## config.mk

```make
export PLATFORM = ihp-sg13g2
export DESIGN_NAME = rarp_tx_serializer
export DESIGN_NICKNAME = d
export VERILOG_FILES = /design/src/rtl/rarp_tx_serializer.sv
export SDC_FILE = /design/constraint.sdc
export NUM_CORES = 1
export LEC_CHECK = 0
export BUFFER_PORTS_ARGS = -buffer_cell sg13g2_buf_1
export CAP_MARGIN = 20
export CORE_MARGIN = 22
export CORE_UTILIZATION = 50
export DETAILED_ROUTE_END_ITERATION = 12
export GPL_ROUTABILITY_DRIVEN = 0
export GPL_TIMING_DRIVEN = 0
export PLACE_DENSITY_LB_ADDON = 0.12
export SYNTH_ARGS = -nofsm -noshare
export SYNTH_HDL_FRONTEND = slang
export SYNTH_SLANG_ARGS = --single-unit
```

## constraint.sdc

```tcl
create_clock -name clk -period 1.6 [get_ports clk]
set_clock_uncertainty 0.05 [all_clocks]
set_input_delay 0.24 -clock clk [delete_from_list [all_inputs] [get_ports clk]]
set_output_delay 0.24 -clock clk [all_outputs]
set_load 0.05 [all_outputs]
```

## src/rtl/rarp_tx_serializer.sv

```systemverilog
// rtl/rarp_tx_serializer.sv - ARP/RARP header capture and MSB-first DATA_W-bit beat serialiser
module rarp_tx_serializer #(
    parameter int DATA_W = 32,
    parameter int CNT_W  = 16
) (
    input  logic              clk,
    input  logic              rst,
    input  logic              in_valid,
    output logic              in_ready,
    input  logic [15:0]       hdr_type,
    input  logic [15:0]       proto_type,
    input  logic [7:0]        hdw_length,
    input  logic [7:0]        pro_length,
    input  logic [15:0]       operation,
    input  logic [47:0]       send_hdr_addr,
    input  logic [31:0]       send_ip_addr,
    input  logic [47:0]       target_hdr_addr,
    input  logic [31:0]       target_ip_addr,
    output logic [DATA_W-1:0] tx_data,
    output logic              tx_valid,
    input  logic              tx_ready,
    output logic              tx_last,
    output logic              tx_busy,
    output logic [CNT_W-1:0]  frame_cnt
);

    localparam int BEATS = 224 / DATA_W;
    localparam int BCW   = $clog2(BEATS);

    if (!(DATA_W == 8 || DATA_W == 16 || DATA_W == 32)) begin : g_bad_width
        $error("rarp_tx_serializer: DATA_W must be 8, 16 or 32");
    end

    typedef enum logic {IDLE, SEND} state_t;

    state_t         state;
    logic [223:0]   shift;
    logic [BCW-1:0] beat;

    // The shift register empties itself as beats leave, so tx_data reads zero when idle.
    assign tx_data = shift[223 -: DATA_W];

    always_ff @(posedge clk) begin
        if (rst) begin
            state     <= IDLE;
            shift     <= '0;
            beat      <= '0;
            in_ready  <= 1'b1;
            tx_valid  <= 1'b0;
            tx_last   <= 1'b0;
            tx_busy   <= 1'b0;
            frame_cnt <= '0;
        end else begin
            case (state)
                IDLE: begin
                    if (in_valid && in_ready) begin
                        shift    <= {hdr_type, proto_type, hdw_length, pro_length, operation,
                                     send_hdr_addr, send_ip_addr, target_hdr_addr, target_ip_addr};
                        beat     <= '0;
                        state    <= SEND;
                        in_ready <= 1'b0;
                        tx_valid <= 1'b1;
                        tx_busy  <= 1'b1;
                        tx_last  <= 1'b0;
                    end
                end
                SEND: begin
                    if (tx_valid && tx_ready) begin
                        shift <= shift << DATA_W;
                        if (beat == BCW'(BEATS - 1)) begin
                            state     <= IDLE;
                            beat      <= '0;
                            in_ready  <= 1'b1;
                            tx_valid  <= 1'b0;
                            tx_last   <= 1'b0;
                            tx_busy   <= 1'b0;
                            frame_cnt <= frame_cnt + CNT_W'(1);
                        end else begin
                            beat    <= beat + BCW'(1);
                            tx_last <= (beat == BCW'(BEATS - 2));
                        end
                    end
                end
                default: state <= IDLE;
            endcase
        end
    end

endmodule
```

==> results of run 1 <==
## worst reg2reg max path, stage by stage, from the launching register on
cell and delay [ns]:
dfrbpq_1 0.17, buf_4 0.10, nand3_1 0.10, buf_4 0.13, buf_4 0.11, buf_4 0.11, buf_2 0.11, buf_4 0.11
a221oi_1 0.30, nor3_1 0.10
## cells in the final DEF (no fill, tap or decap), types with 11 or more instances in the layout
| cell type | count |
|---|---|
| buf_8 | 14 |
| buf_16 | 32 |
| buf_2 | 59 |
| a21oi_1 | 11 |
| nor2b_1 | 201 |
| buf_1 | 519 |
| a22oi_1 | 32 |
| tiehi | 247 |
| dfrbpq_1 | 246 |
| nor2_1 | 237 |
| a221oi_1 | 192 |
| buf_4 | 21 |
| nor3_1 | 197 |
## worst max path at each step
stage	slack [ns]	cells after the start	start	to
2_1_floorplan	0.22	5	frame_cnt[4]$_SDFFE_PP0P_	frame_cnt[10]$_SDFFE_PP0P_
3_3_place_gp	-0.03	7	tx_ready	shift[186]$_SDFFE_PP0P_
3_5_place_dp	-0.52	10	state$_SDFF_PP0_	shift[186]$_SDFFE_PP0P_
4_1_cts	0.002	8	in_ready$_SDFFE_PP1P_	shift[155]$_SDFFE_PP0P_
5_1_grt	-0.03	9	state$_SDFF_PP0_	shift[186]$_SDFFE_PP0P_
6_report	0.07	9	state$_SDFF_PP0_	shift[186]$_SDFFE_PP0P_
## area by class of cell
| cell class | instances | area share |
|---|---|---|
| flip-flops and latches | 247 | 0.4088 |
| clock buffers | 41 | 0.05621 |
| inverters | 8 | 0.001471 |
| clock inverters | 1 | 0.0001839 |
| repair buffers | 420 | 0.1097 |
| tie cells | 247 | 0.06056 |
| multi-input cells | 932 | 0.3131 |
| plain buffers | 184 | 0.04996 |
## per-layer routing
metal	vias up	global-route usage
Metal5	-	0
Metal4	2	0.01029
Metal3	468	0.1915
Metal2	5540	0.3140
Metal1	6299	-
## state kept, by name (all words and copies together) (netlist names)
signal	count
state	1
shift	224
beat	3
tx_last	1
tx_busy	1
in_ready	1
frame_cnt	16
## per-stage QoR
stage	instance area, um2	worst slack [ns]	cells	hold slack, ns
final	29600	0.07004	2080	0.09109
after global routing	29600	-0.02548	2080	0.06016
after CTS	29430	0.002129	2078	0.06169
after detailed placement	27650	-0.5185	2036	0.2369
after global placement	26630	-0.03007	1896	0.2342
after floorplan	24620	0.2233	1618	0.2317
## power by group through the flow
stage | logic (mW) | registers (mW) | clock network (mW)
2_1_floorplan | 1.26 | 9.26 | 0
3_3_place_gp | 1.78 | 9.34 | 0
3_5_place_dp | 1.96 | 9.35 | 0
4_1_cts | 2.00 | 9.29 | 5.16
5_1_grt | 2.28 | 9.33 | 5.38
6_report | 2.06 | 9.29 | 5.12
## timing repair
item	4_1_cts	5_1_grt
setup buffers	0	1
pin swaps	3	3
gates resized for setup	36	41
setup endpoints to repair	207	148
cloned	0	0
## cell families (layout without fill, tap and decap cells)
group | count (synthesis) | after routing | share of synthesized area
AND/OR/NAND/NOR | 677 | 677 | 0.2519
flip-flops | 247 | 247 | 0.5300
AO/OA/AOI/OAI | 244 | 244 | 0.1452
buffers and inverters | 192 | 654 | 0.06438
multiplexers | 7 | 7 | 0.005563
XOR/XNOR | 4 | 4 | 0.002543
other | 1 | 247 | 0.0003179
==> PnR_summary.wiki, run 1 <==
{| class="wikitable"
! Metric !! Value
|-
| Dominant synthesized flop cell || dfrbpq_1
|-
| Total Negative Setup Slacks || 0 ns
|-
| Logic gate share of total power || 0.125
|-
| Combined flip-flop and latch cell area || 0.01210 mm2
|-
| Standard-cell row count || 56
|-
| Buffer depth of the longest clock path || 3
|-
| Overall die area || 0.06640 mm2
|-
| Post-detail-place hpwl || 53,210 um
|-
| Final min period || 1.530 ns
|-
| Layout net count || 2,308
|-
| Width of the die || 257.7 um
|-
| Switching share of power || 0.2001
|-
| Num CTS Buffers || 40
|-
| Cell taking the most area after synthesis || dfrbpq_1
|-
| Sort of element at the start of the critical path || flop
|-
| Sequential share of power || 0.564
|-
| Number of well-tap cells placed || 0
|-
| Switching power summed over all nets || 3.297 mW
|-
| Total core area || 0.04521 mm2
|-
| Run status || completed
|-
| Number of global-route vias before repair || 12,570
|-
| DRC violation total after the first TritonRoute iteration || 819
|-
| Buffers added on ports || 278
|-
| Number of max-slew violations in the final report || 0
|-
| Leakage power of the design || 1132 nW
|-
| Worst Hold End || shift[16]$_SDFFE_PP0P_
|-
| Vias after detailed routing || 12,310
|-
| Top Layer Used || Metal5
|-
| Final setup violation count || 0
|-
| Skew-Pair Late Insertion Delay || 0.29 ns
|-
| Clk root buf || buf_8
|-
| Number of top-level pins || 280
|-
| Fill count || 2,314
|-
| Number of hold buffers added after CTS || 0
|-
| Clock tree from TritonCTS || built
|-
| Worst hold-check path type || input port to flop
|-
| Peak ir drop on the vdd network || 9.881 mV
|-
| Average detailed-routed wire length per instance || 30.72 um
|-
| Max FO, Critical Path || 8
|-
| Most numerous cell in the Yosys netlist || dfrbpq_1
|-
| Category of the most critical setup path || flop to flop
|-
| DR WL Metal4 || 3815 um
|-
| Vias per inst || 5.918
|-
| Clock-pin transition on the worst setup and hold timing paths || 0.02 ns
|-
| Effective utilization at floorplan || 0.5049
|-
| Pins over their fanout limit || 0
|-
| Metal2 Routed Length || 32,330 um
|-
| Number of stages on the worst hold path || 3
|-
| Series of cell instances along the critical path || buf_4 -> nand3_1 -> buf_4 -> buf_4 -> buf_4 -> buf_2 -> buf_4 -> a221oi_1 -> nor3_1
|-
| Highest cell delay on the worst timing path || 0.30 ns
|-
| Area taken by multi-input logic gates || 0.009268 mm2
|-
| Minimum setup slack among reg-to-reg paths || 0.07 ns
|-
| Aggregate global routing overflow || 0
|-
| Category of cells accounting for the largest share of critical-path delay || buffers and inverters
|-
| Internal || 13.18 mW
|-
| Worst Hold Launch || target_ip_addr[16]
|-
| Layout Utilization || 0.6547
|-
| Share of the yosys chip area belonging to registers || 0.5300
|-
| Distinct cells, synth || 27
|-
| Power Dens Cells || 556.7 mW/mm2
|-
| Cell occurring most often along the worst timing path || buf_4
|-
| Slew @ Worst Pin || 0.3177 ns
|-
| Wire length of the first global-routing pass || 92,970 um
|-
| H-tree levels || 3
|-
| Cell depth of the worst flop-to-flop path || 9
|-
| Synthesized instance count || 1,372
|-
| Layout area overhead || 29.65%
|-
| Yosys synthesis warning count || 1
|-
| Leading post-synthesis cells by cell area || dfrbpq_1, a221oi_1, nor2b_1
|-
| Number of buffers and inverters on the critical path || 6
|-
| Count of unresolved DRC violations after routing || 0
|-
| Total inserted antenna cells || 0
|-
| Share of the synthesized area in the top cell type || 0.5300
|-
| Highest achievable clock rate || 653.6 MHz
|-
| Fraction of layout instances using a drive strength above 1 || 0.06298
|-
| Clock power share || 0.311
|-
| Post-route ant nets || 0
|-
| Post-Syn Area || 0.02283 mm2
|-
| Pin count of the biggest net entering global routing || 11
|-
| Required time worst endpoint || 1.71 ns
|-
| Drt first pass iters || 5
|-
| Average size of a mapped cell || 16.64 um2
|-
| Worst R2R End || shift[186]$_SDFFE_PP0P_
|-
| Commonest cells post-synth || dfrbpq_1, nor2_1, nor2b_1, nor3_1, a221oi_1
|-
| Final wirelength || 63,900 um
|-
| Worst EP arrival || 1.64 ns
|-
| Max-cap violations || 0
|-
| Vertical extent of the die || 257.7 um
|-
| Worst setup EP type || flop
|-
| Cell at the slowest stage of the critical path || a221oi_1
|-
| Clock sink count || 247
|-
| Max-slew headroom at the worst pin || 0.8733
|-
| Startpoint of the most critical register-to-register path || state$_SDFF_PP0_
|-
| Number of endpoints with negative hold slack in the final report || 0
|-
| Total power draw || 16.48 mW
|-
| #FFs+latches synth || 247
|-
| DR WL Metal3 || 27,750 um
|-
| Initial antenna violation count || 0
|-
| Share of the cycle needed by the critical path after routing || 0.9562
|-
| GRT Util Overall || 0.1253
|}
(Power assumes the default switching activity.)
==> run 2, diff against run 1 <==
ABC_AREA = 1   (was not set)
==> PnR_summary.wiki, run 2 <==
{| class="wikitable"
! Metric !! Value
|-
| Run status || completed
|-
| Effective utilization at floorplan || 0.5069
|-
| Worst setup EP type || flop
|-
| Yosys synthesis warning count || 1
|-
| Registers with the highest flip-flop counts || shift x224, frame_cnt x16, beat x3
|-
| Max-cap violations || 0
|-
| DRC violation total after the first TritonRoute iteration || 600
|-
| Series of cell instances along the critical path || buf_8 -> buf_16 -> inv_8 -> nand3_1 -> buf_2 -> inv_2 -> nor2_2 -> buf_4 -> buf_16 -> inv_16 -> buf_16 -> buf_16 -> buf_8 -> buf_2 -> o21ai_1 -> a21oi_1
|-
| Cell occurring most often along the worst timing path || buf_16
|-
| Final wirelength || 58,510 um
|-
| Worst R2R End || shift[107]$_SDFFE_PP0P_
|-
| Startpoint of the most critical register-to-register path || state$_SDFF_PP0_
|-
| Average size of a mapped cell || 16.51 um2
|-
| Pin count of the biggest net entering global routing || 11
|-
| Post-Syn Area || 0.02210 mm2
|-
| Max reg flops || 224
|-
| Vertical extent of the die || 254.3 um
|-
| Total core area || 0.04361 mm2
|-
| Buffers added on ports || 278
|-
| Hold slack || 0.05417 ns
|-
| Clock-pin transition on the worst setup and hold timing paths || 0.02 ns
|-
| Minimum setup slack among reg-to-reg paths || 0.09 ns
|-
| Most common cell after layout, fill and taps aside || buf_1
|-
| Start point of the critical path || state$_SDFF_PP0_
|-
| Cell depth of the worst flop-to-flop path || 16
|-
| Clock sink count || 247
|-
| Skew-Pair Late Insertion Delay || 0.29 ns
|-
| Highest cell delay on the worst timing path || 0.18 ns
|-
| Distinct cells, synth || 25
|-
| Highest achievable clock rate || 661.4 MHz
|-
| Dominant synthesized flop cell || dfrbpq_1
|-
| Count of unresolved DRC violations after routing || 0
|-
| Largest register by flop count || shift
|-
| GRT Util Overall || 0.1177
|-
| Final min period || 1.512 ns
|-
| Endpoint of the most critical setup path || shift[107]$_SDFFE_PP0P_
|-
| Slew @ Worst Pin || 0.2395 ns
|-
| Overall die area || 0.06465 mm2
|-
| Num CTS Buffers || 40
|-
| Number of global-route vias before repair || 11,840
|-
| Power Dens Cells || 568.2 mW/mm2
|-
| Clk root buf || buf_8
|-
| Layout area overhead || 31.72%
|-
| Clock tree from TritonCTS || built
|-
| Share of the synthesized area in the top cell type || 0.5474
|-
| Pins over their fanout limit || 0
|-
| Leakage power of the design || 1080 nW
|-
| Worst hold-check path type || input port to flop
|-
| Final setup violation count || 0
|-
| Commonest cells post-synth || a21oi_1, dfrbpq_1, nor2b_1, o21ai_1, buf_1
|-
| H-tree levels || 3
|-
| Fraction of layout instances using a drive strength above 1 || 0.07017
|-
| Width of the die || 254.3 um
|-
| Share of the yosys chip area belonging to registers || 0.5474
|-
| Post-route ant nets || 0
|-
| Max FO, Critical Path || 8
|-
| Peak ir drop on the vdd network || 6.491 mV
|-
| Synthesized instance count || 1,339
|-
| Required time worst endpoint || 1.71 ns
|-
| Number of well-tap cells placed || 0
|-
| Most numerous cell in the Yosys netlist || a21oi_1
|-
| Total inserted antenna cells || 0
|-
| Number of top-level pins || 280
|-
| Standard-cell row count || 55
|-
| Vias after detailed routing || 11,360
|-
| Post-detail-place hpwl || 47,380 um
|-
| Cell at the slowest stage of the critical path || dfrbpq_1
|-
| Drt first pass iters || 5
|-
| Wire length of the first global-routing pass || 85,910 um
|-
| Vias per inst || 5.573
|-
| Initial antenna violation count || 0
|-
| Number of max-slew violations in the final report || 0
|-
| Sort of element at the start of the critical path || flop
|-
| Leading post-synthesis cells by cell area || dfrbpq_1, a21oi_1, nor2b_1
|-
| Category of the most critical setup path || flop to flop
|-
| Aggregate global routing overflow || 0
|-
| Worst EP arrival || 1.62 ns
|-
| Number of endpoints with negative hold slack in the final report || 0
|-
| Cell taking the most area after synthesis || dfrbpq_1
|-
| #FFs+latches synth || 247
|-
| Max-slew headroom at the worst pin || 0.9045
|-
| Buffer depth of the longest clock path || 3
|-
| Average detailed-routed wire length per instance || 28.71 um
|-
| Layout Utilization || 0.6677
|-
| Layout net count || 2,266
|-
| Total Negative Setup Slacks || 0 ns
|-
| Final instance area || 0.02912 mm2
|-
| Top library cells by usage in the layout, fill and taps aside || buf_1, a21oi_1, dfrbpq_1, tiehi, nor2b_1
|-
| Instance area after placement || 0.02676 mm2
|-
| Share of the cycle needed by the critical path after routing || 0.9449
|}
-- run 2: cell types whose count changed after synthesis, moves of 5 or more --
| cell | change |
|---|---|
| buf_8 | +20 |
| nor2b_1 | -5 |
| nand2_1 | +8 |
| o21ai_1 | +185 |
| nor2_1 | -186 |
| a21oi_1 | +384 |
| mux2_1 | -7 |
| nand4_1 | -7 |
| nor3_1 | -185 |
| a221oi_1 | -192 |
| inv_1 | +8 |
| buf_2 | -21 |
| buf_1 | -40 |
| buf_4 | +10 |
-- run 2: cells by family (layout without fill, tap and decap cells) --
group,count (synthesis),count (layout),share of synthesized area
other,1,247,0.0003283
XOR/XNOR,1,1,0.0006567
flip-flops,247,247,0.5474
AO/OA/AOI/OAI,621,621,0.2574
AND/OR/NAND/NOR,295,295,0.1160
buffers and inverters,174,627,0.07815
-- run 2: worst min path at each step --
stage,start,to,slack [ns],depth (start not counted)
2_1_floorplan,shift[0]$_SDFFE_PP0P_,shift[0]$_SDFFE_PP0P_,0.24,2
3_3_place_gp,frame_cnt[15]$_SDFFE_PP0P_,frame_cnt[15]$_SDFFE_PP0P_,0.23,2
3_5_place_dp,frame_cnt[15]$_SDFFE_PP0P_,frame_cnt[15]$_SDFFE_PP0P_,0.24,2
4_1_cts,rst,frame_cnt[0]$_SDFFE_PP0P_,0.03,2
5_1_grt,rst,frame_cnt[0]$_SDFFE_PP0P_,0.04,2
6_report,rst,frame_cnt[0]$_SDFFE_PP0P_,0.05,2
-- run 2: metal layers --
| metal | up-vias | global-route usage | share of wire | routed length (um) |
|---|---|---|---|---|
| Metal1 | 5978 | - | - | - |
| Metal2 | 5082 | 0.2956 | 0.52 | 30140 |
| Metal3 | 297 | 0.1844 | 0.44 | 25990 |
| Metal4 | 0 | 0.003235 | 0.041 | 2380 |
| Metal5 | - | 0 | 0 | 0 |
-- run 2: cell type report --
cell class	instances	area [um2]
fillers	2214	14490
repair buffers	412	3456
clock buffers	41	1664
tie cells	247	1793
multi-input cells	917	8279
plain buffers	153	1664
flip-flops and latches	247	12100
inverters	20	154.2
clock inverters	1	5.443
-- run 2: what timing repair did --
| action | in CTS | in global routing |
|---|---|---|
| endpoints found under the hold margin | 0 | 0 |
| pin swaps | 1 | 8 |
| resized for setup | 66 | 40 |
| setup buffers | 16 | 3 |
| setup endpoints to repair | 231 | 159 |
| hold buffers | 0 | 0 |
-- run 2: power by group --
part	internal (mW)	switching (mW)
Clock	3.32	1.80
Sequential	9.08	0.227
Combinational	0.873	1.25
-- run 2: per-stage QoR --
stage | instances | power (mW) | worst slack [ns]
finish | 2038 | 16.54 | 0.08817
global route | 2038 | 17.05 | -0.03540
CTS | 2038 | 16.48 | -0.01163
detailed placement | 1981 | 11.28 | -1.073
global placement | 1863 | 11.11 | 0.03469
floorplan | 1585 | 10.53 | 0.3324
-- run 2: worst max-delay path: cells and delay by family (launching register included) --
family                 cells  cell delay [ns]
AOI/OAI and AO/OA          2             0.18
DFF                        1             0.18
buffers and inverters     12             0.85
and+or+nand+nor            2             0.10
